File: src/rtl/mmio_timer.sv
// Memory-mapped prescaled down-counter timer with one-shot/auto-reload, sticky expiry flag and irq.
// Latency: reads are combinational from registered state, writes land on the next clk edge; no backpressure, always ready.
module mmio_timer #(
  parameter logic [31:0] BASE    = 32'hFFFF0000,
  parameter int          PRESC_W = 8,
  parameter logic [31:0] ID      = 32'h54494D31
) (
  input  logic        clk,
  input  logic        reset,
  input  logic        memwrite,
  input  logic [31:0] memaddr,
  input  logic [31:0] memwritedata,
  output logic [31:0] memreaddata,
  output logic        hit,
  output logic        irq
);

  typedef enum logic [1:0] {STOPPED, RUNNING, DONE} state_t;

  typedef struct packed {
    logic ie;
    logic reload;
  } ctrl_t;

  localparam logic [2:0] OFF_CTRL   = 3'd0;
  localparam logic [2:0] OFF_LOAD   = 3'd1;
  localparam logic [2:0] OFF_COUNT  = 3'd2;
  localparam logic [2:0] OFF_STATUS = 3'd3;
  localparam logic [2:0] OFF_PRESC  = 3'd4;
  localparam logic [2:0] OFF_ID     = 3'd5;

  state_t               state_q, state_d;
  ctrl_t                ctrl_q;
  logic [31:0]          load_q;
  logic [31:0]          count_q;
  logic [PRESC_W-1:0]   presc_q;
  logic [PRESC_W-1:0]   pcnt_q;
  logic                 exp_q;

  logic [2:0] off;
  logic       wr, wr_ctrl, wr_load, wr_count, wr_status, wr_presc;
  logic       start, stop, counting, tick, expire;
  logic       addr_lsb_unused;

  assign hit             = (memaddr[31:5] == BASE[31:5]);
  assign off             = memaddr[4:2];
  assign addr_lsb_unused = ^memaddr[1:0];

  assign wr        = memwrite & hit;
  assign wr_ctrl   = wr && (off == OFF_CTRL);
  assign wr_load   = wr && (off == OFF_LOAD);
  assign wr_count  = wr && (off == OFF_COUNT);
  assign wr_status = wr && (off == OFF_STATUS);
  assign wr_presc  = wr && (off == OFF_PRESC);

  assign start    = wr_ctrl &&  memwritedata[0] && (state_q != RUNNING);
  assign stop     = wr_ctrl && !memwritedata[0] && (state_q == RUNNING);
  // A stop write freezes COUNT and pcnt on its own edge, so no tick lands there.
  assign counting = (state_q == RUNNING) && !stop;
  assign tick     = counting && (pcnt_q == presc_q);
  assign expire   = tick && (count_q == 32'd0);

  assign irq = exp_q & ctrl_q.ie;

  always_comb begin
    state_d = state_q;
    case (state_q)
      STOPPED, DONE: begin
        if (wr_ctrl && memwritedata[0]) state_d = RUNNING;
      end
      RUNNING: begin
        if (wr_ctrl)                          state_d = memwritedata[0] ? RUNNING : STOPPED;
        else if (expire && !ctrl_q.reload)    state_d = DONE;
      end
      default: state_d = STOPPED;
    endcase
  end

  always_ff @(posedge clk) begin
    if (reset) begin
      state_q       <= STOPPED;
      ctrl_q.ie     <= 1'b0;
      ctrl_q.reload <= 1'b0;
      load_q        <= '0;
      count_q       <= '0;
      presc_q       <= '0;
      pcnt_q        <= '0;
      exp_q         <= 1'b0;
    end else begin
      state_q <= state_d;

      if (wr_ctrl) begin
        ctrl_q.ie     <= memwritedata[2];
        ctrl_q.reload <= memwritedata[1];
      end
      if (wr_load)  load_q  <= memwritedata;
      if (wr_presc) presc_q <= memwritedata[PRESC_W-1:0];

      if (start)         pcnt_q <= '0;
      else if (counting) pcnt_q <= tick ? '0 : pcnt_q + 1'b1;

      // Bus writes to COUNT override any decrement or reload on the same edge.
      if (wr_count)   count_q <= memwritedata;
      else if (start) count_q <= load_q;
      else if (tick) begin
        if (count_q != 32'd0)   count_q <= count_q - 32'd1;
        else if (ctrl_q.reload) count_q <= load_q;
      end

      if (expire)                           exp_q <= 1'b1;
      else if (wr_status && memwritedata[0]) exp_q <= 1'b0;
    end
  end

  always_comb begin
    memreaddata = '0;
    if (hit) begin
      case (off)
        OFF_CTRL:   memreaddata = {29'd0, ctrl_q.ie, ctrl_q.reload, state_q == RUNNING};
        OFF_LOAD:   memreaddata = load_q;
        OFF_COUNT:  memreaddata = count_q;
        OFF_STATUS: memreaddata = {31'd0, exp_q};
        OFF_PRESC:  memreaddata = {{(32-PRESC_W){1'b0}}, presc_q};
        OFF_ID:     memreaddata = ID;
        default:    memreaddata = '0;
      endcase
    end
  end

endmodule

File: config.mk
export PLATFORM = asap7
export DESIGN_NAME = mmio_timer
export DESIGN_NICKNAME = d
export VERILOG_FILES = /design/src/rtl/mmio_timer.sv
export SDC_FILE = /design/constraint.sdc
export NUM_CORES = 1
export LEC_CHECK = 0
export BUFFER_PORTS_ARGS = -buffer_cell BUFx2_ASAP7_75t_R
export CORE_ASPECT_RATIO = 2
export CORE_MARGIN = 1
export CORE_UTILIZATION = 58
export CORNER = TC
export DETAILED_ROUTE_END_ITERATION = 12
export PLACE_DENSITY = 0.89
export SKIP_CTS_REPAIR_TIMING = 1
export SLEW_MARGIN = 20
export SYNTH_ARGS = -nofsm -noshare
export SYNTH_HDL_FRONTEND = slang
export SYNTH_SLANG_ARGS = --single-unit
File: constraint.sdc
# times in ps, capacitances in fF
create_clock -name clk -period 493 [get_ports clk]
set_input_delay 49.3 -clock clk [delete_from_list [all_inputs] [get_ports clk]]
set_output_delay 49.3 -clock clk [all_outputs]
set_load 1 [all_outputs]
File: asap7_excerpts/config.mk
# Some lines of asap7/config.mk
# A value set with ?= is a default, which the design's own settings replace.
export DONT_USE_CELLS          = *x1p*_ASAP7* *xp*_ASAP7*
export DONT_USE_CELLS          += SDF* ICG*
export MIN_ROUTING_LAYER       ?= M2
export MIN_CLK_ROUTING_LAYER   ?= M4
export MAX_ROUTING_LAYER       ?= M7
File: asap7_excerpts/tech.lef
# Some lines of asap7/lef/asap7_tech_1x_201209.lef
LAYER M2
  TYPE ROUTING ;
  DIRECTION HORIZONTAL ;
  WIDTH 0.018 ;
  PITCH 0.045 0.036 ;
END M2
LAYER M3
  TYPE ROUTING ;
  DIRECTION VERTICAL ;
  PITCH 0.036 ;
  WIDTH 0.018 ;
END M3
LAYER M4
  TYPE ROUTING ;
  DIRECTION HORIZONTAL ;
  PITCH 0.048 ;
  WIDTH 0.024 ;
END M4
LAYER M5
  TYPE ROUTING ;
  DIRECTION VERTICAL ;
  PITCH 0.048 ;
  WIDTH 0.024 ;
END M5
LAYER M6
  TYPE ROUTING ;
  DIRECTION HORIZONTAL ;
  PITCH 0.064 ;
  WIDTH 0.032 ;
END M6
LAYER M7
  TYPE ROUTING ;
  DIRECTION VERTICAL ;
  PITCH 0.064 ;
  WIDTH 0.032 ;
  TYPE ROUTING ;
  DIRECTION VERTICAL ;
END M7
# Some lines of asap7/lef/asap7sc7p5t_28_R_1x_220121a.lef
SITE asap7sc7p5t
  CLASS CORE ;
  SIZE 0.054 BY 0.270 ;
END asap7sc7p5t
File: asap7_excerpts/setRC.tcl
# Some lines of asap7/setRC.tcl
# Resistance in kohm and capacitance in fF, per um of wire. Final timing uses extracted values instead.
set_layer_rc -layer M2 -resistance 4.62311E-02 -capacitance 1.84542E-01
set_layer_rc -layer M3 -resistance 3.63251E-02 -capacitance 1.53955E-01
set_layer_rc -layer M4 -resistance 2.03083E-02 -capacitance 1.89434E-01
set_layer_rc -layer M5 -resistance 1.93005E-02 -capacitance 1.71593E-01
set_layer_rc -layer M6 -resistance 1.18619E-02 -capacitance 1.76146E-01
set_layer_rc -layer M7 -resistance 1.25311E-02 -capacitance 1.47030E-01
set_wire_rc -signal -resistance 3.23151E-02 -capacitance 1.73323E-01
set_wire_rc -clock -resistance 5.13971E-02 -capacitance 1.44549E-01
File: asap7_excerpts/cells.lib
/* Parts of the Liberty data used for synthesis and timing (excerpt, values as in the source).
   Cells: for some kinds of gate, the type with the most total area after synthesis of run 1. Some
   cells of the worst setup path after layout of run 1 are included. Some of that path's arcs have
   their delay table, with only the index points near the path's slews and loads. Units and nominal
   conditions, the same in each file, are given once. Everything else is left out. */
/* asap7/lib/NLDM/asap7sc7p5t_AO_RVT_TT_nldm_211120.lib.gz */
library (asap7sc7p5t_AO_RVT_TT_nldm_211120) {
  delay_model : table_lookup;
  capacitive_load_unit (1,ff);
  leakage_power_unit : "1pW";
  time_unit : "1ps";
  voltage_unit : "1V";
  input_threshold_pct_fall : 50;
  input_threshold_pct_rise : 50;
  nom_temperature : 25;
  nom_voltage : 0.7;
  output_threshold_pct_fall : 50;
  output_threshold_pct_rise : 50;
  slew_lower_threshold_pct_fall : 10;
  slew_lower_threshold_pct_rise : 10;
  slew_upper_threshold_pct_fall : 90;
  slew_upper_threshold_pct_rise : 90;
  operating_conditions (PVT_0P7V_25C) {
    process : 1;
    temperature : 25;
    voltage : 0.7;
  }
  cell (AO21x1_ASAP7_75t_R) {
    area : 0.08748;
    leakage_power () {
      value : 121.333;
    }
    pin (Y) {
      direction : output;
      function : "(A1 * A2) + (B)";
      max_capacitance : 46.08;
    }
    pin (A1) {
      direction : input;
      capacitance : 0.556025;
      rise_capacitance : 0.556025;
      fall_capacitance : 0.547479;
    }
    pin (A2) {
      direction : input;
      capacitance : 0.57002;
      rise_capacitance : 0.57002;
      fall_capacitance : 0.56961;
    }
    pin (B) {
      direction : input;
      capacitance : 0.570737;
      rise_capacitance : 0.56451;
      fall_capacitance : 0.570737;
    }
  }
}
/* asap7/lib/NLDM/asap7sc7p5t_OA_RVT_TT_nldm_211120.lib.gz */
library (asap7sc7p5t_OA_RVT_TT_nldm_211120) {
  lu_table_template (delay_template_7x7_x1) {
    variable_1 : input_net_transition;
    variable_2 : total_output_net_capacitance;
  }
  cell (OA211x2_ASAP7_75t_R) {
    area : 0.11664;
    leakage_power () {
      value : 158.446;
    }
    pin (Y) {
      direction : output;
      function : "(A1 * B * C) + (A2 * B * C)";
      max_capacitance : 92.16;
      timing () {
        related_pin : "A2";
        timing_sense : positive_unate;
        timing_type : combinational;
        cell_rise (delay_template_7x7_x1) {
          index_1 ("10, 20");
          index_2 ("11.52, 23.04");
          values ( \
            "50.1807, 73.312", \
            "53.2659, 76.3967" \
          );
        }
      }
    }
    pin (A1) {
      direction : input;
      capacitance : 0.488092;
      rise_capacitance : 0.483123;
      fall_capacitance : 0.488092;
    }
    pin (A2) {
      direction : input;
      capacitance : 0.516908;
      rise_capacitance : 0.516651;
      fall_capacitance : 0.516908;
    }
    pin (B) {
      direction : input;
      capacitance : 0.393812;
      rise_capacitance : 0.393812;
      fall_capacitance : 0.387549;
    }
    pin (C) {
      direction : input;
      capacitance : 0.404454;
      rise_capacitance : 0.404454;
      fall_capacitance : 0.395856;
    }
  }
  cell (OA21x2_ASAP7_75t_R) {
    area : 0.10206;
    pin (Y) {
      direction : output;
      function : "(A1 * B) + (A2 * B)";
      max_capacitance : 92.16;
      timing () {
        related_pin : "A1";
        timing_sense : positive_unate;
        timing_type : combinational;
        cell_rise (delay_template_7x7_x1) {
          index_1 ("5, 10, 20, 40, 80, 160");
          index_2 ("1.44, 2.88");
          values ( \
            "21.0349, 24.7127", \
            "22.5516, 26.2269", \
            "25.8528, 29.4723", \
            "31.4207, 35.1185", \
            "39.0918, 42.889", \
            "49.5126, 53.5061" \
          );
        }
      }
    }
    pin (A1) {
      direction : input;
      capacitance : 0.554684;
      rise_capacitance : 0.547145;
      fall_capacitance : 0.554684;
    }
    pin (A2) {
      direction : input;
      capacitance : 0.584891;
      rise_capacitance : 0.583924;
      fall_capacitance : 0.584891;
    }
    pin (B) {
      direction : input;
      capacitance : 0.572654;
      rise_capacitance : 0.572654;
      fall_capacitance : 0.565111;
    }
  }
}
/* asap7/lib/NLDM/asap7sc7p5t_SEQ_RVT_TT_nldm_220123.lib */
library (asap7sc7p5t_SEQ_RVT_TT_nldm_220123) {
  lu_table_template (delay_template_7x7) {
    variable_1 : input_net_transition;
    variable_2 : total_output_net_capacitance;
  }
  cell (DFFHQNx1_ASAP7_75t_R) {
    area : 0.2916;
    leakage_power () {
      value : 229.737;
    }
    pin (QN) {
      direction : output;
      function : "IQN";
      max_capacitance : 46.08;
      timing () {
        related_pin : "CLK";
        timing_sense : non_unate;
        timing_type : rising_edge;
        cell_rise (delay_template_7x7) {
          index_1 ("20, 40");
          index_2 ("2.88, 5.76, 11.52");
          values ( \
            "64.6866, 77.9935, 101.628", \
            "70.0953, 83.3979, 107.046" \
          );
        }
      }
    }
    pin (CLK) {
      direction : input;
      capacitance : 0.474736;
      rise_capacitance : 0.474467;
      fall_capacitance : 0.474736;
    }
    pin (D) {
      direction : input;
      capacitance : 0.558822;
      rise_capacitance : 0.558822;
      fall_capacitance : 0.555706;
    }
    ff (IQN,IQNN) {
      clocked_on : "CLK";
      next_state : "!D";
    }
  }
}
/* asap7/lib/NLDM/asap7sc7p5t_SIMPLE_RVT_TT_nldm_211120.lib.gz */
library (asap7sc7p5t_SIMPLE_RVT_TT_nldm_211120) {
  lu_table_template (delay_template_7x7_x1) {
    variable_1 : input_net_transition;
    variable_2 : total_output_net_capacitance;
  }
  cell (AND4x1_ASAP7_75t_R) {
    area : 0.10206;
    pin (Y) {
      direction : output;
      function : "(A * B * C * D)";
      max_capacitance : 46.08;
      timing () {
        related_pin : "B";
        timing_sense : positive_unate;
        timing_type : combinational;
        cell_rise (delay_template_7x7_x1) {
          index_1 ("20, 40");
          index_2 ("5.76, 11.52");
          values ( \
            "54.6418, 77.7874", \
            "59.0501, 82.215" \
          );
        }
      }
      timing () {
        related_pin : "C";
        timing_sense : positive_unate;
        timing_type : combinational;
        cell_rise (delay_template_7x7_x1) {
          index_1 ("20, 40, 80");
          index_2 ("2.88, 5.76");
          values ( \
            "43.0939, 55.3747", \
            "46.5106, 58.8373", \
            "51.9098, 64.4859" \
          );
        }
      }
      timing () {
        related_pin : "D";
        timing_sense : positive_unate;
        timing_type : combinational;
        cell_rise (delay_template_7x7_x1) {
          index_1 ("10, 20, 40");
          index_2 ("0.72, 1.44, 2.88");
          values ( \
            "30.4969, 34.6569, 41.6379", \
            "32.0554, 36.2086, 43.1849", \
            "34.6562, 38.8643, 45.865" \
          );
        }
      }
    }
    pin (A) {
      direction : input;
      capacitance : 0.59462;
      rise_capacitance : 0.593463;
      fall_capacitance : 0.59462;
    }
    pin (B) {
      direction : input;
      capacitance : 0.552521;
      rise_capacitance : 0.552521;
      fall_capacitance : 0.541169;
    }
    pin (C) {
      direction : input;
      capacitance : 0.549304;
      rise_capacitance : 0.549304;
      fall_capacitance : 0.53609;
    }
    pin (D) {
      direction : input;
      capacitance : 0.567779;
      rise_capacitance : 0.567779;
      fall_capacitance : 0.554802;
    }
  }
  cell (AND5x2_ASAP7_75t_R) {
    area : 0.2916;
    pin (Y) {
      direction : output;
      function : "(A * B * C * D * E)";
      max_capacitance : 368.64;
      timing () {
        related_pin : "C";
        timing_sense : positive_unate;
        timing_type : combinational;
        cell_rise (delay_template_7x7_x1) {
          index_1 ("40, 80");
          index_2 ("5.76, 11.52");
          values ( \
            "55.0268, 68.1517", \
            "61.122, 74.5395" \
          );
        }
      }
    }
    pin (A) {
      direction : input;
      capacitance : 0.997415;
      rise_capacitance : 0.99156;
      fall_capacitance : 0.997415;
    }
    pin (B) {
      direction : input;
      capacitance : 0.948971;
      rise_capacitance : 0.948971;
      fall_capacitance : 0.914831;
    }
    pin (C) {
      direction : input;
      capacitance : 0.977818;
      rise_capacitance : 0.977818;
      fall_capacitance : 0.94302;
    }
    pin (D) {
      direction : input;
      capacitance : 0.947618;
      rise_capacitance : 0.947618;
      fall_capacitance : 0.90668;
    }
    pin (E) {
      direction : input;
      capacitance : 0.934934;
      rise_capacitance : 0.934934;
      fall_capacitance : 0.895598;
    }
  }
  cell (NAND2x1_ASAP7_75t_R) {
    area : 0.08748;
    leakage_power () {
      value : 91.2355;
    }
    pin (Y) {
      direction : output;
      function : "(!A) + (!B)";
      max_capacitance : 46.08;
    }
    pin (A) {
      direction : input;
      capacitance : 0.990183;
      rise_capacitance : 0.990183;
      fall_capacitance : 0.953971;
    }
    pin (B) {
      direction : input;
      capacitance : 0.990331;
      rise_capacitance : 0.988843;
      fall_capacitance : 0.990331;
    }
  }
}
Word level (Yosys, flattened, before mapping)
Cells that the tools add are included.
Widths: inputs -> output; s select.
- memories: 0
- bits in latches: 0
- word-level logic and storage cells: 67
- memory bits (writable): 0
- ROM bits: 0
- register bits after elaboration: 85
- bitwise logic cells: 2
- multipliers: 0
- div/mod/pow operators: 0
- mux-type cells: 15
- order comparisons: 0
- reductions and logical operators: 28
- add/sub/neg operators: 2
- equal/unequal tests: 12
- shift-type cells: 0
- operators with widths (cell ; number):
    $mux 32 ; 6
    $pmux 32 s6 ; 1
    $logic_not 32->1 ; 1
    $reduce_bool 32->1 ; 1
    $sub 32x1->32 const B ; 1
    $eq 27x27->1 const B ; 1
    $logic_and 1x1->1 ; 14
    $add 8x1->8 const B ; 1
    $eq 8x8->1 ; 1
    $mux 8 ; 1
    $eq 3x2->1 const B ; 2
    $eq 3x3->1 const B ; 2
    $mux 2 ; 3
    $pmux 2 s2 ; 1
    $reduce_and 2->1 ; 2
    $reduce_bool 4->1 ; 1
    $reduce_or 2->1 ; 2
    $eq 3x1->1 const B ; 1
    $logic_not 1->1 ; 3
    $logic_not 3->1 ; 1
    $mux 1 ; 3
    $ne 3x2->1 const B ; 1
    $reduce_bool 3->1 ; 1
    $and 1x1->1 ; 2
    6 further kinds ; 6

Logic depth before layout (Yosys ltp)
Gate-level depths: netlist of run 1.
- depth in word-level cells: 13
- depth in mapped cells: 10
- mapped depth without buffers: 8

Worst setup path before layout of run 1
No wires, ideal clock.
- path type: flip-flop to flip-flop
- start: register count_q[1]
- end: register count_q[29]
- buffers on the path: 2
- setup time: 17.9 ps
- arrival time: 344.6 ps
- slack: 130.5 ps
- required time: 475.1 ps
- cell stages (with the launch flop): 10
- cell sequence: DFFHQNx1 BUFx2 AND5x2 AND4x1 AND4x1 AND4x1 OA211x2 BUFx6f AO22x1 OA21x2
- cells in the longest elaborated chain, start to end: 5
- elaborated cells on any way between the ends: 8
- ends and longest elaborated chain (what ; RTL line ; RTL):
    from (decl) ; 35 ; logic [31:0] count_q;
    from (signal assigned) ; 103 ; if (wr_count) count_q <= memwritedata;
    from (signal assigned) ; 104 ; else if (start) count_q <= load_q;
    from (signal assigned) ; 106 ; if (count_q != 32'd0) count_q <= count_q - 32'd1;
    $sub 32x1->32 or $reduce_bool 32->1 (tied branches) ; 106 ;
    $mux 32 ; 106 ;
    $mux 32 ; 105 ; else if (tick) begin
    $mux 32 ; 104 ;
    $mux 32 ; 103 ;
Several ways; a longest one is shown, not always the timed one. The select of a mux whose other input is x is not followed.
A chain may end at the register's enable or synchronous reset.

Worst setup path after layout of run 1
- start: register count_q[2]
- end: register count_q[31]
Same word-level chain as after synthesis.

Use of the excerpt's cells after synthesis of run 1
- cells by type (library cell ; number ; area (um^2)):
    DFFHQNx1 ; 85 ; 24.786
    NAND2x1 ; 96 ; 8.398
    OA211x2 ; 47 ; 5.482
    AO21x1 ; 44 ; 3.849
    OA21x2 ; 31 ; 3.164
    AND4x1 ; 20 ; 2.041
    AND5x2 ; 1 ; 0.292
    other types (29) ; 373 ; 38.331
    total ; 697 ; 86.343

Slew, load and delay along the final worst setup path of run 1
With extracted wires. A load is pins plus wire; the timer also models wire resistance, so a delay can differ from the table's value at that load.
- path type: flip-flop to flip-flop
- clock arrival at the launching flip-flop: 67.1 ps
- arcs (library cell ; arc ; edge in and out ; wire delay to the input (ps) ; input slew (ps) ; fanout ; load (fF) ; cell delay (ps) ; arrival at the output (ps)):
    DFFHQNx1 ; CLK to QN ; rise to rise ; 0.0 ; 30.5 ; 6 ; 5.38 ; 79.0 ; 146.0
    AND5x2 ; C to Y ; rise to rise ; 0.2 ; 59.3 ; 5 ; 4.85 ; 55.5 ; 201.8
    AND4x1 ; B to Y ; rise to rise ; 0.7 ; 32.4 ; 6 ; 5.89 ; 57.1 ; 259.6
    AND4x1 ; C to Y ; rise to rise ; 1.6 ; 61.1 ; 3 ; 3.13 ; 50.3 ; 311.5
    AND4x1 ; D to Y ; rise to rise ; 0.3 ; 36.7 ; 1 ; 0.89 ; 35.2 ; 347.0
    OA211x2 ; A2 to Y ; rise to rise ; 0.1 ; 16.6 ; 24 ; 21.25 ; 69.9 ; 417.0
    OA21x2 ; A1 to Y ; rise to rise ; 0.9 ; 106.0 ; 1 ; 0.65 ; 40.4 ; 458.3
    OA21x2 ; A1 to Y ; rise to rise ; 0.0 ; 11.6 ; 1 ; 0.81 ; 21.5 ; 479.8
- arrival time: 479.9 ps
- required time: 548.0 ps
- slack: 68.1 ps

==> results.md, run 1 <==
* Status: completed
* Dpl cells at between 800 and 900
* Synth async-reset ratio at 0
* Mapped cell area at roughly 86 µm²
* Final worst-path cycle share at 0.8618
* Wire length on M3 at ~1200 µm
* Power Total at ~0.42 mW
* Top_reg_cell synth: DFFHQNx1
* Post-synthesis average cell area at 0.1239 µm²
* Largest area contributor in the netlist: DFFHQNx1
* Core ar. at 146.0 µm²
* Longest Clk Path Bufs at 2
* CP startpoint kind: register
* Post-detail-place hpwl at between 1500 and 2000 µm
* Total GRT Usage at 0.1226
* Num CTS Buffers at 9
* Layout Nets at between 800 and 900
* Clock power share at 0.446
* Ports at just over 100
* Crit path max fanout at 24
* Leak Pwr at 101.1 nW
* Synth top area cells: DFFHQNx1 (29%), NAND2x1 (9.7%), OA211x2 (6.3%), AO21x1 (4.5%), BUFx2 (4.1%)
* Top cell type's share of synthesized area at 0.2871
* Sw Ratio at 0.2345
* Slowest stage delay, CP at roughly 80 ps
* Yosys reg bits at between 80 and 90
* Worst-Skew Late Latency at around 67 ps
* WS Path Type: reg2reg
* Final setup skew at 5.493 ps
* CP Capture Type: register
* Placed Area at 94.41 µm²
* Vias in the first global route at 6679
* CTS H-tree lvls at 3
* Syn_nets at roughly 760
* Area grow syn2layout at 12.50%
* Worst EP required at about 550 ps
* Non-Filler Instances at 897
* Most frequent cell after synthesis: NAND2x1
* Vias at slightly below 7000
* Root Driver: BUFx4
* Vias/cell at a little under 8
* Tightest Hold Check Type: in2reg
* Hold Fails Final Rpt at 0
* Highest Clock Rate at 2.354 GHz
* Final min period at ~420 ps
* RSZ-0062 raised after global routing: no
* Max_slew headroom at 0.5534
* # setup viols final at 0
* DR pass1 iterations at 6
* Most frequent cells after synthesis: NAND2x1 (96), DFFHQNx1 (85), BUFx2 (49)
* Number of port buffers at 98
* Cell Int Power at about 0.32 mW
* Gr ovfl total at 0
* Die area at between 200 and 250 µm²
* Wire per inst at approximately 2.3 µm
* CP max-delay cell: DFFHQNx1
* Pwr dens at about 4300 nW/µm²
* Netlist cell types at 36
* Maximum vdd drop at 2690 µV
* Register area share after synthesis at 0.2871
* Starting Density at 0.5912
* Psw at 0.09792 mW
* Pin count of the biggest net entering global routing at 42
* Hold_ws at between 3 and 4 ps
* Flop pwr share at 0.485
* Worst-path clk slew at 30 ps
* Row cnt at 63
* Internal reg-to-reg setup slack at ~68 ps
* Highest metal used: M5
* TNS Setup at 0 ps
* CTS sink count at 85
* Routed wire length at 2039 µm
* Crit path cell chain: AND5x2 -> AND4x1 -> AND4x1 -> AND4x1 -> OA211x2 -> OA21x2 -> OA21x2
* Cells after synthesis at 697
* Antenna cell count at 0
* # DRC at 0
* First-pass GRT wire length at between 3000 and 4000 µm
* Critical path data arrival time at 480 ps
* Warnings from Yosys at 1
* Slew Limit Fails at 0
* Die height at about 19 µm
* Max Cap Violations at 0
* DIE WIDTH at 10.63 µm
* Slew @ Worst Pin at 142.9 ps
* Final Instance Area at just under 100 µm²
* RD Place Congestion at 0.5872
* Initial DRC count at 208
* Layout cell share with drive strength beyond 1 at 0.3865
* CTS tree: done
* Wl on M2 at 589 µm
* M4 routed WL at 184 µm
* Combinational group share of total power at 0.070
* Post-DRT Antenna Nets at 0
* Cell mode on critical path: AND4x1
layout by cell type, fill, tap and decap left out, types with 6 or more instances in the layout:
cell       n
AND2x2    12
AND3x1    38
AND4x1    20
AND5x1     9
AO21x1    44
AO22x1    12
AO32x1    12
AOI21x1   23
AOI22x1    8
BUFx2     98
BUFx3     15
BUFx4      9
DFFHQNx1  85
INVx1     36
NAND2x1   96
NOR2x1    39
OA211x2   47
OA21x2    31
OA22x2    13
OAI21x1    7
OAI22x1   14
OR2x2     23
OR3x1     11
OR4x1      6
OR5x1      7
XNOR2x2   20
XOR2x2    16
state kept, by name (all words and copies together), names as in the netlist:
signal	flops
count_q	32
state_q	2
exp_q	1
presc_q	8
load_q	32
ctrl_q	2
pcnt_q	8
cell families (layout without fill, tap and decap cells):
| logic type | count (synthesis) | after routing | share of synthesized area |
|---|---|---|---|
| DFF | 85 | 85 | 0.2871 |
| AOI/OAI and AO/OA | 218 | 218 | 0.2942 |
| xor gates and xnor gates | 36 | 36 | 0.06687 |
| and+or+nand+nor | 265 | 265 | 0.2832 |
| buffers and inverters | 93 | 167 | 0.06873 |
layout make-up:
cell class	count	area, µm²
clock buffers	13	2.435
flip-flops and latches	85	24.79
repair buffers	115	8.748
fillers	782	48.92
clock inverters	3	0.2916
multi-input cells	519	55.62
well taps	126	3.674
inverters	36	1.575
worst max-delay path, delay by kind of cell (launching register included):
family             cells  cell delay, ps
AOI/OAI and AO/OA      3             132
and+or+nand+nor        4             198
DFF                    1              79
power by group through the flow:
stage	clock network [mW]	logic [mW]	registers, mW
6_report	0.186	0.0291	0.202
5_1_grt	0.191	0.0301	0.202
4_1_cts	0.186	0.0289	0.202
3_5_place_dp	0	0.0288	0.211
3_3_place_gp	0	0.0284	0.211
2_1_floorplan	0	0.0161	0.211
metrics by stage:
step,utilization,worst slack [ps]
finish,0.6651,68.14
CTS,0.6651,72.73
detailed placement,0.6464,67.56
floorplan,-,130.5
global route,0.6651,58.93
global placement,0.6464,69.91
worst paths after layout:
check,from,endpoint,cells after the start
setup / recovery,count_q[2],count_q[31],7
setup reg to reg,count_q[2],count_q[31],7
hold / removal,memwritedata[14],count_q[14],3
hold reg to reg,state_q[1],state_q[1],1
layer usage:
| metal | global-route usage | vias up |
|---|---|---|
| M5 | 0.04805 | 0 |
| M4 | 0.02287 | 89 |
| M3 | 0.2911 | 481 |
| M2 | 0.2250 | 3737 |
| M1 | - | 2642 |
| M7 | 0 | - |
| M6 | 0 | 0 |
No activity file was read; power rests on OpenSTA's default activity.
==> run 2: changes to the inputs <==
--- a/config.mk
+++ b/config.mk
@@ -5,13 +5,14 @@
 export SDC_FILE = /design/constraint.sdc
 export NUM_CORES = 1
 export LEC_CHECK = 0
+export ABC_AREA = 1
 export BUFFER_PORTS_ARGS = -buffer_cell BUFx2_ASAP7_75t_R
 export CORE_ASPECT_RATIO = 2
 export CORE_MARGIN = 1
-export CORE_UTILIZATION = 58
+export CORE_UTILIZATION = 59
 export CORNER = TC
 export DETAILED_ROUTE_END_ITERATION = 12
-export PLACE_DENSITY = 0.89
+export PLACE_DENSITY = 0.9
 export SKIP_CTS_REPAIR_TIMING = 1
 export SLEW_MARGIN = 20
 export SYNTH_ARGS = -nofsm -noshare
==> constraint.sdc (replaced) <==
# times in ps, capacitances in fF
create_clock -name clk -period 493 [get_ports clk]
set_input_delay 98.6 -clock clk [delete_from_list [all_inputs] [get_ports clk]]
set_output_delay 98.6 -clock clk [all_outputs]
set_load 1 [all_outputs]
==> run 2 against run 1 <==
Effect of this change:
- global-route usage down 0.43 points
- clock skew up 0.28 ps
- synthesized area up 12%
- sequential share of layout area down 2.6 points
- register-to-register slack worse by 5 ps
- first-iteration DRC count down 26%
- power down 8.0%
- die area up 8.7%
- clock power down 19%
- via count up 6.6%
- non-clock buffer count unchanged
- synthesized cell count up 20%
==> results.md, run 2 <==
* Status: completed
* Top_reg_cell synth: DFFHQNx1
* # setup viols final at 0
* Syn_nets at 904
* Total GRT Usage at 0.1183
* Max Cap Violations at 0
* Final setup skew at roughly 5.8 ps
* Vias at about 7400
* Sw Ratio at 0.2374
* CP Capture Type: primary output
* Ports at just over 100
* Top cell type's share of synthesized area at 0.2560
* Psw at 0.09117 mW
* Highest Clock Rate at about 2.2 GHz
* Die height at between 20 and 25 µm
* Final min period at roughly 450 ps
* Netlist cell types at 34
* RD Place Congestion at roughly 0.6
* DR pass1 iterations at 4
* Reg2reg start: count_q[0]
* Slew @ Worst Pin at roughly 170 ps
* Worst-path clk slew at between 20 and 30 ps
* TNS Setup at 0 ps
* Antenna cell count at 0
* Synth top area cells: DFFHQNx1 (26%), NAND2x1 (15%), AOI21x1 (8.7%), OAI21x1 (6.9%), AND2x2 (6.6%)
* Layout Nets at just under 1000
* Most frequent cell after synthesis: NAND2x1
* Wire per inst at about 2 µm
* Register area share after synthesis at 0.2560
* # DRC at 0
* Core ar. at roughly 160 µm²
* Root Driver: BUFx4
* Area grow syn2layout at 11.49%
* CTS tree: done
* Initial DRC count at ~150
* Post-detail-place hpwl at 1652 µm
* Place WS at between 40 and 50 ps
* Pwr dens at between 3000 and 4000 nW/µm²
* Leak Pwr at 112.3 nW
* Cell Int Power at 0.2928 mW
* Layout cell share with drive strength beyond 1 at 0.3243
* Routed wire length at around 2100 µm
* Pin count of the biggest net entering global routing at 65
* Max_slew headroom at 0.4652
* Final setup margin at 39.96 ps
* Starting Density at 0.6024
* Critical path data arrival time at between 300 and 400 ps
* Synth async-reset ratio at 0
* CP startpoint kind: primary input
* Num CTS Buffers at 9
* Dpl cells at 1038
* Warnings from Yosys at 1
* CTS H-tree lvls at 3
* Final worst-path cycle share at 0.9189
* Most frequent cells after synthesis: NAND2x1 (162), INVx1 (94), DFFHQNx1 (85)
* Non-Filler Instances at between 1000 and 1500
* First-pass GRT wire length at 3383 µm
* Largest area contributor in the netlist: DFFHQNx1
* Gr ovfl total at 0
* Row cnt at between 60 and 70
* CTS sink count at between 80 and 90
* Combinational group share of total power at 0.082
* DIE WIDTH at ~11 µm
* Yosys reg bits at 85
* Post-DRT Antenna Nets at 0
* Clock power share at 0.391
* Vias in the first global route at 7265
* Post-synthesis average cell area at 0.1157 µm²
* Hold path start: state_q[1]
* Worst Setup SP: memaddr[4]
* Worst EP required at ~400 ps
* Hold Fails Final Rpt at 0
* Crit path max fanout at 11
* Flop pwr share at 0.527
* Slew Limit Fails at 0
* Mapped cell area at 96.81 µm²
* Maximum vdd drop at between 1500 and 2000 µV
* WS Path Type: in2out
* Die area at 222.4 µm²
* Largest regs: count_q x32, load_q x32
* RSZ-0062 raised after global routing: no
* Most frequent cells in the layout: NAND2x1 (162), BUFx2 (100), INVx1 (94)
* Worst-Skew Late Latency at just under 70 ps
* Cells after synthesis at 837
* Vias/cell at roughly 7.0
* Number of port buffers at between 90 and 100
* Tightest Hold Check Type: reg2reg
* Most common cell after layout, fill and taps aside: NAND2x1
* Longest Clk Path Bufs at 2
[run 2: cell types whose count changed after synthesis, sizes merged, moves of 25 or more]
| cell | previous run | this run |
|---|---|---|
| OAI21 | 7 | 57 |
| AND3 | 38 | 13 |
| AOI21 | 23 | 72 |
| AND2 | 12 | 73 |
| INV | 36 | 97 |
| NAND2 | 96 | 166 |
[run 2: per-stage QoR]
step | power, mW | hold slack (ps) | instance area (µm²) | utilization
3_3_place_gp | 0.2423 | 55.83 | 105.8 | 0.6586
3_5_place_dp | 0.2427 | 55.85 | 105.8 | 0.6586
6_report | 0.3841 | 54.98 | 107.9 | 0.6717
5_1_grt | 0.3910 | 56.69 | 107.9 | 0.6717
2_1_floorplan | 0.2272 | 53.80 | 96.81 | -
4_1_cts | 0.3841 | 55.10 | 107.9 | 0.6717
[run 2: cells by family after synthesis]
family / share of synthesized area
AO/OA/AOI/OAI: 0.2852
XOR/XNOR: 0.03976
buffers and inverters: 0.08343
flip-flops: 0.2560
AND/OR/NAND/NOR: 0.3355
[run 2: metal layers]
metal	up-vias	GRT usage	routed length [µm]
M7	-	0	0
M4	92	0.02676	176
M3	435	0.2875	1243
M6	0	0	0
M2	3953	0.2044	600
M1	2929	-	-
M5	0	0.04578	104
[run 2: worst max-delay path: stages]
cell	delay (ps)
BUFx2	19
INVx1	20
NAND2x1	17
NOR2x1	48
INVx1	72
OAI22x1	30
AND2x2	24
BUFx2	19
[run 2: power by group through the flow]
stage               Combinational, mW  Sequential (mW)  Clock (mW)
CTS                            0.0313            0.203       0.150
detailed placement             0.0312            0.211           0
global route                   0.0326            0.202       0.156
global placement               0.0308            0.211           0
finish                         0.0314            0.203       0.150
floorplan                      0.0157            0.211           0
[run 2: final timing paths]
kind | end | slack [ps] | depth (start not counted)
max | memreaddata[12] | 40 | 8
min | state_q[1] | 55 | 1
max reg2reg | count_q[10] | 63 | 13
min reg2reg | state_q[1] | 55 | 1
[run 2: area by class of cell]
cell class | instances | area (µm²)
clock buffer | 15 | 2.027
clock inverter | 1 | 0.07290
fill | 857 | 52.77
inverter | 97 | 4.330
multi-input combinational | 609 | 63.95
sequential | 85 | 24.79
tap | 132 | 3.849
timing repair buffer | 115 | 8.923
==> run 3: changes to the inputs <==
--- a/config.mk
+++ b/config.mk
@@ -6,13 +6,17 @@
 export NUM_CORES = 1
 export LEC_CHECK = 0
 export ABC_AREA = 1
+export ABC_CLOCK_PERIOD_IN_PS = 493
 export BUFFER_PORTS_ARGS = -buffer_cell BUFx2_ASAP7_75t_R
+export CELL_PAD_IN_SITES_DETAIL_PLACEMENT = 1
+export CELL_PAD_IN_SITES_GLOBAL_PLACEMENT = 1
 export CORE_ASPECT_RATIO = 2
 export CORE_MARGIN = 1
-export CORE_UTILIZATION = 59
+export CORE_UTILIZATION = 47
 export CORNER = TC
+export CTS_BUF_LIST = BUFx8_ASAP7_75t_R
 export DETAILED_ROUTE_END_ITERATION = 12
-export PLACE_DENSITY = 0.9
+export PLACE_DENSITY = 0.92
 export SKIP_CTS_REPAIR_TIMING = 1
 export SLEW_MARGIN = 20
 export SYNTH_ARGS = -nofsm -noshare
==> run 3 against run 2 <==
Effect of this change:
- sequential share of layout area down 0.20 points
- cell area increased by 0.88%
- critical endpoint is now memreaddata[0]
- count of clock-buffer cells in the layout down 5
- utilization shrank 13 points
==> results.md, run 3 (synthesis gave the netlist of run 2 again) <==
* Status: completed
* Wire per inst at around 2.3 µm
* Area grow syn2layout at 12.47%
* Tightest Hold Check Type: reg2reg
* Post-detail-place hpwl at ~1900 µm
* Final worst-path cycle share at 0.9141
* Most frequent cells in the layout: NAND2x1 (162), BUFx2 (98), INVx1 (94)
* Num CTS Buffers at 9
* Most common cell after layout, fill and taps aside: NAND2x1
* Worst-path clk slew at 17 ps
* Pwr dens at 3575 nW/µm²
* Vias in the first global route at just under 8000
* Final Core Density at 0.5397
* Highest Clock Rate at 2.219 GHz
* CTS H-tree lvls at 3
* Wl on M2 at 724 µm
* Maximum vdd drop at roughly 2400 µV
* Leak Pwr at around 110 nW
* CP startpoint kind: primary input
* RD Place Congestion at about 0.56
* Final setup margin at roughly 42 ps
* Worst-Skew Late Latency at slightly below 60 ps
* First-pass GRT wire length at around 3900 µm
* Die area at approximately 270 µm²
* Critical path data arrival time at 352 ps
* Fillers at roughly 1500
* CP Capture Type: primary output
* # DRC at 0
* Root Driver: BUFx8
* Final min period at 450.6 ps
* TNS Setup at 0 ps
* Row cnt at 74
* Place WS at approximately 47 ps
* DIE WIDTH at between 10 and 15 µm
* Post-DRT Antenna Nets at 0
* Hold Fails Final Rpt at 0
* CTS tree: done
* Layout cell share with drive strength beyond 1 at 0.3279
* CTS sink count at 85
* Dpl cells at approximately 1100
* Total GRT Usage at 0.1131
* Psw at between 0.09 and 0.1 mW
* Starting Density at 0.4798
* Routed wire length at 2465 µm
* Ports at approximately 100
* Antenna cell count at 0
* Largest regs: count_q x32, load_q x32
* Final setup skew at 4.647 ps
* DR pass1 iterations at 4
* Cell Int Power at 0.2896 mW
* Slew @ Worst Pin at 181.1 ps
* Wire length on M3 at around 1500 µm
* Vias at between 7000 and 8000
* Hold_ws at ~57 ps
* Non-Filler Instances at ~1100
* Number of port buffers at a little under 100
* M4 routed WL at between 150 and 200 µm
* # setup viols final at 0
* Pin count of the biggest net entering global routing at 44
* Layout Nets at ~1000
* Longest Clk Path Bufs at 2
* Crit path max fanout at 13
* Combinational group share of total power at 0.082
* Die height at roughly 22 µm
* RSZ-0062 raised after global routing: no
* Sw Ratio at 0.2558
* Slew Limit Fails at 0
* WS Path Type: in2out
* Core ar. at around 200 µm²
* Worst EP required at between 300 and 400 ps
* Gr ovfl total at 0
* Vias/cell at ~7.0
* Max_slew headroom at 0.4341
* Flop pwr share at 0.524
* Max Cap Violations at 0
* Clock power share at 0.394
* Initial DRC count at approximately 120
## run 3: cell count changes in the layout (fill, tap and decap cells not counted), moves of 2 or more
cell    delta
BUFx10     -2
BUFx4      -9
BUFx3      +6
BUFx8     +10
INVx2      +2
BUFx2      -2
## run 3: worst paths after layout
check / from / to / slack (ps) / cells after the start
setup / recovery: memaddr[4] / memreaddata[0] / 42 / 9
hold reg to reg: state_q[1] / state_q[1] / 57 / 1
hold / removal: state_q[1] / state_q[1] / 57 / 1
setup reg to reg: count_q[0] / count_q[8] / 68 / 14
## run 3: worst max-delay path, stage by stage
cell and delay (ps):
BUFx2 18, INVx1 19, NAND2x1 21, NOR2x1 46, BUFx3 48, NAND2x1 16, AND5x1 47, NOR2x1 12
BUFx2 21
## run 3: area by class of cell
type                    instances  area [µm²]  share of cell area
clock inverters                 6      0.4520            0.004151
multi-input cells             609       63.95              0.5873
repair buffers                120       9.302             0.08543
well taps                     148       4.316             0.03964
inverters                      97       4.330             0.03977
clock buffers                  10       1.750             0.01607
flip-flops and latches         85       24.79              0.2276
## run 3: power groups by stage
stage / Combinational, mW / Clock, mW / Sequential, mW
finish: 0.0321 / 0.153 / 0.204
global placement: 0.0316 / 0 / 0.211
floorplan: 0.0157 / 0 / 0.211
detailed placement: 0.0320 / 0 / 0.211
global route: 0.0333 / 0.161 / 0.203
CTS: 0.0321 / 0.154 / 0.204
## run 3: metal layers
metal	vias up	part of all wire	global-route usage
M1	2939	-	-
M2	4164	0.29	0.1904
M3	343	0.60	0.2841
M4	77	0.074	0.02872
M5	0	0.031	0.03399
M6	0	0	0
M7	-	0	0
## run 3: metrics by stage
step | power (mW) | area, µm²
floorplan | 0.2272 | 96.81
global placement | 0.2431 | 106.7
detailed placement | 0.2435 | 106.7
CTS | 0.3904 | 108.9
global route | 0.3973 | 108.9
finish | 0.3893 | 108.9
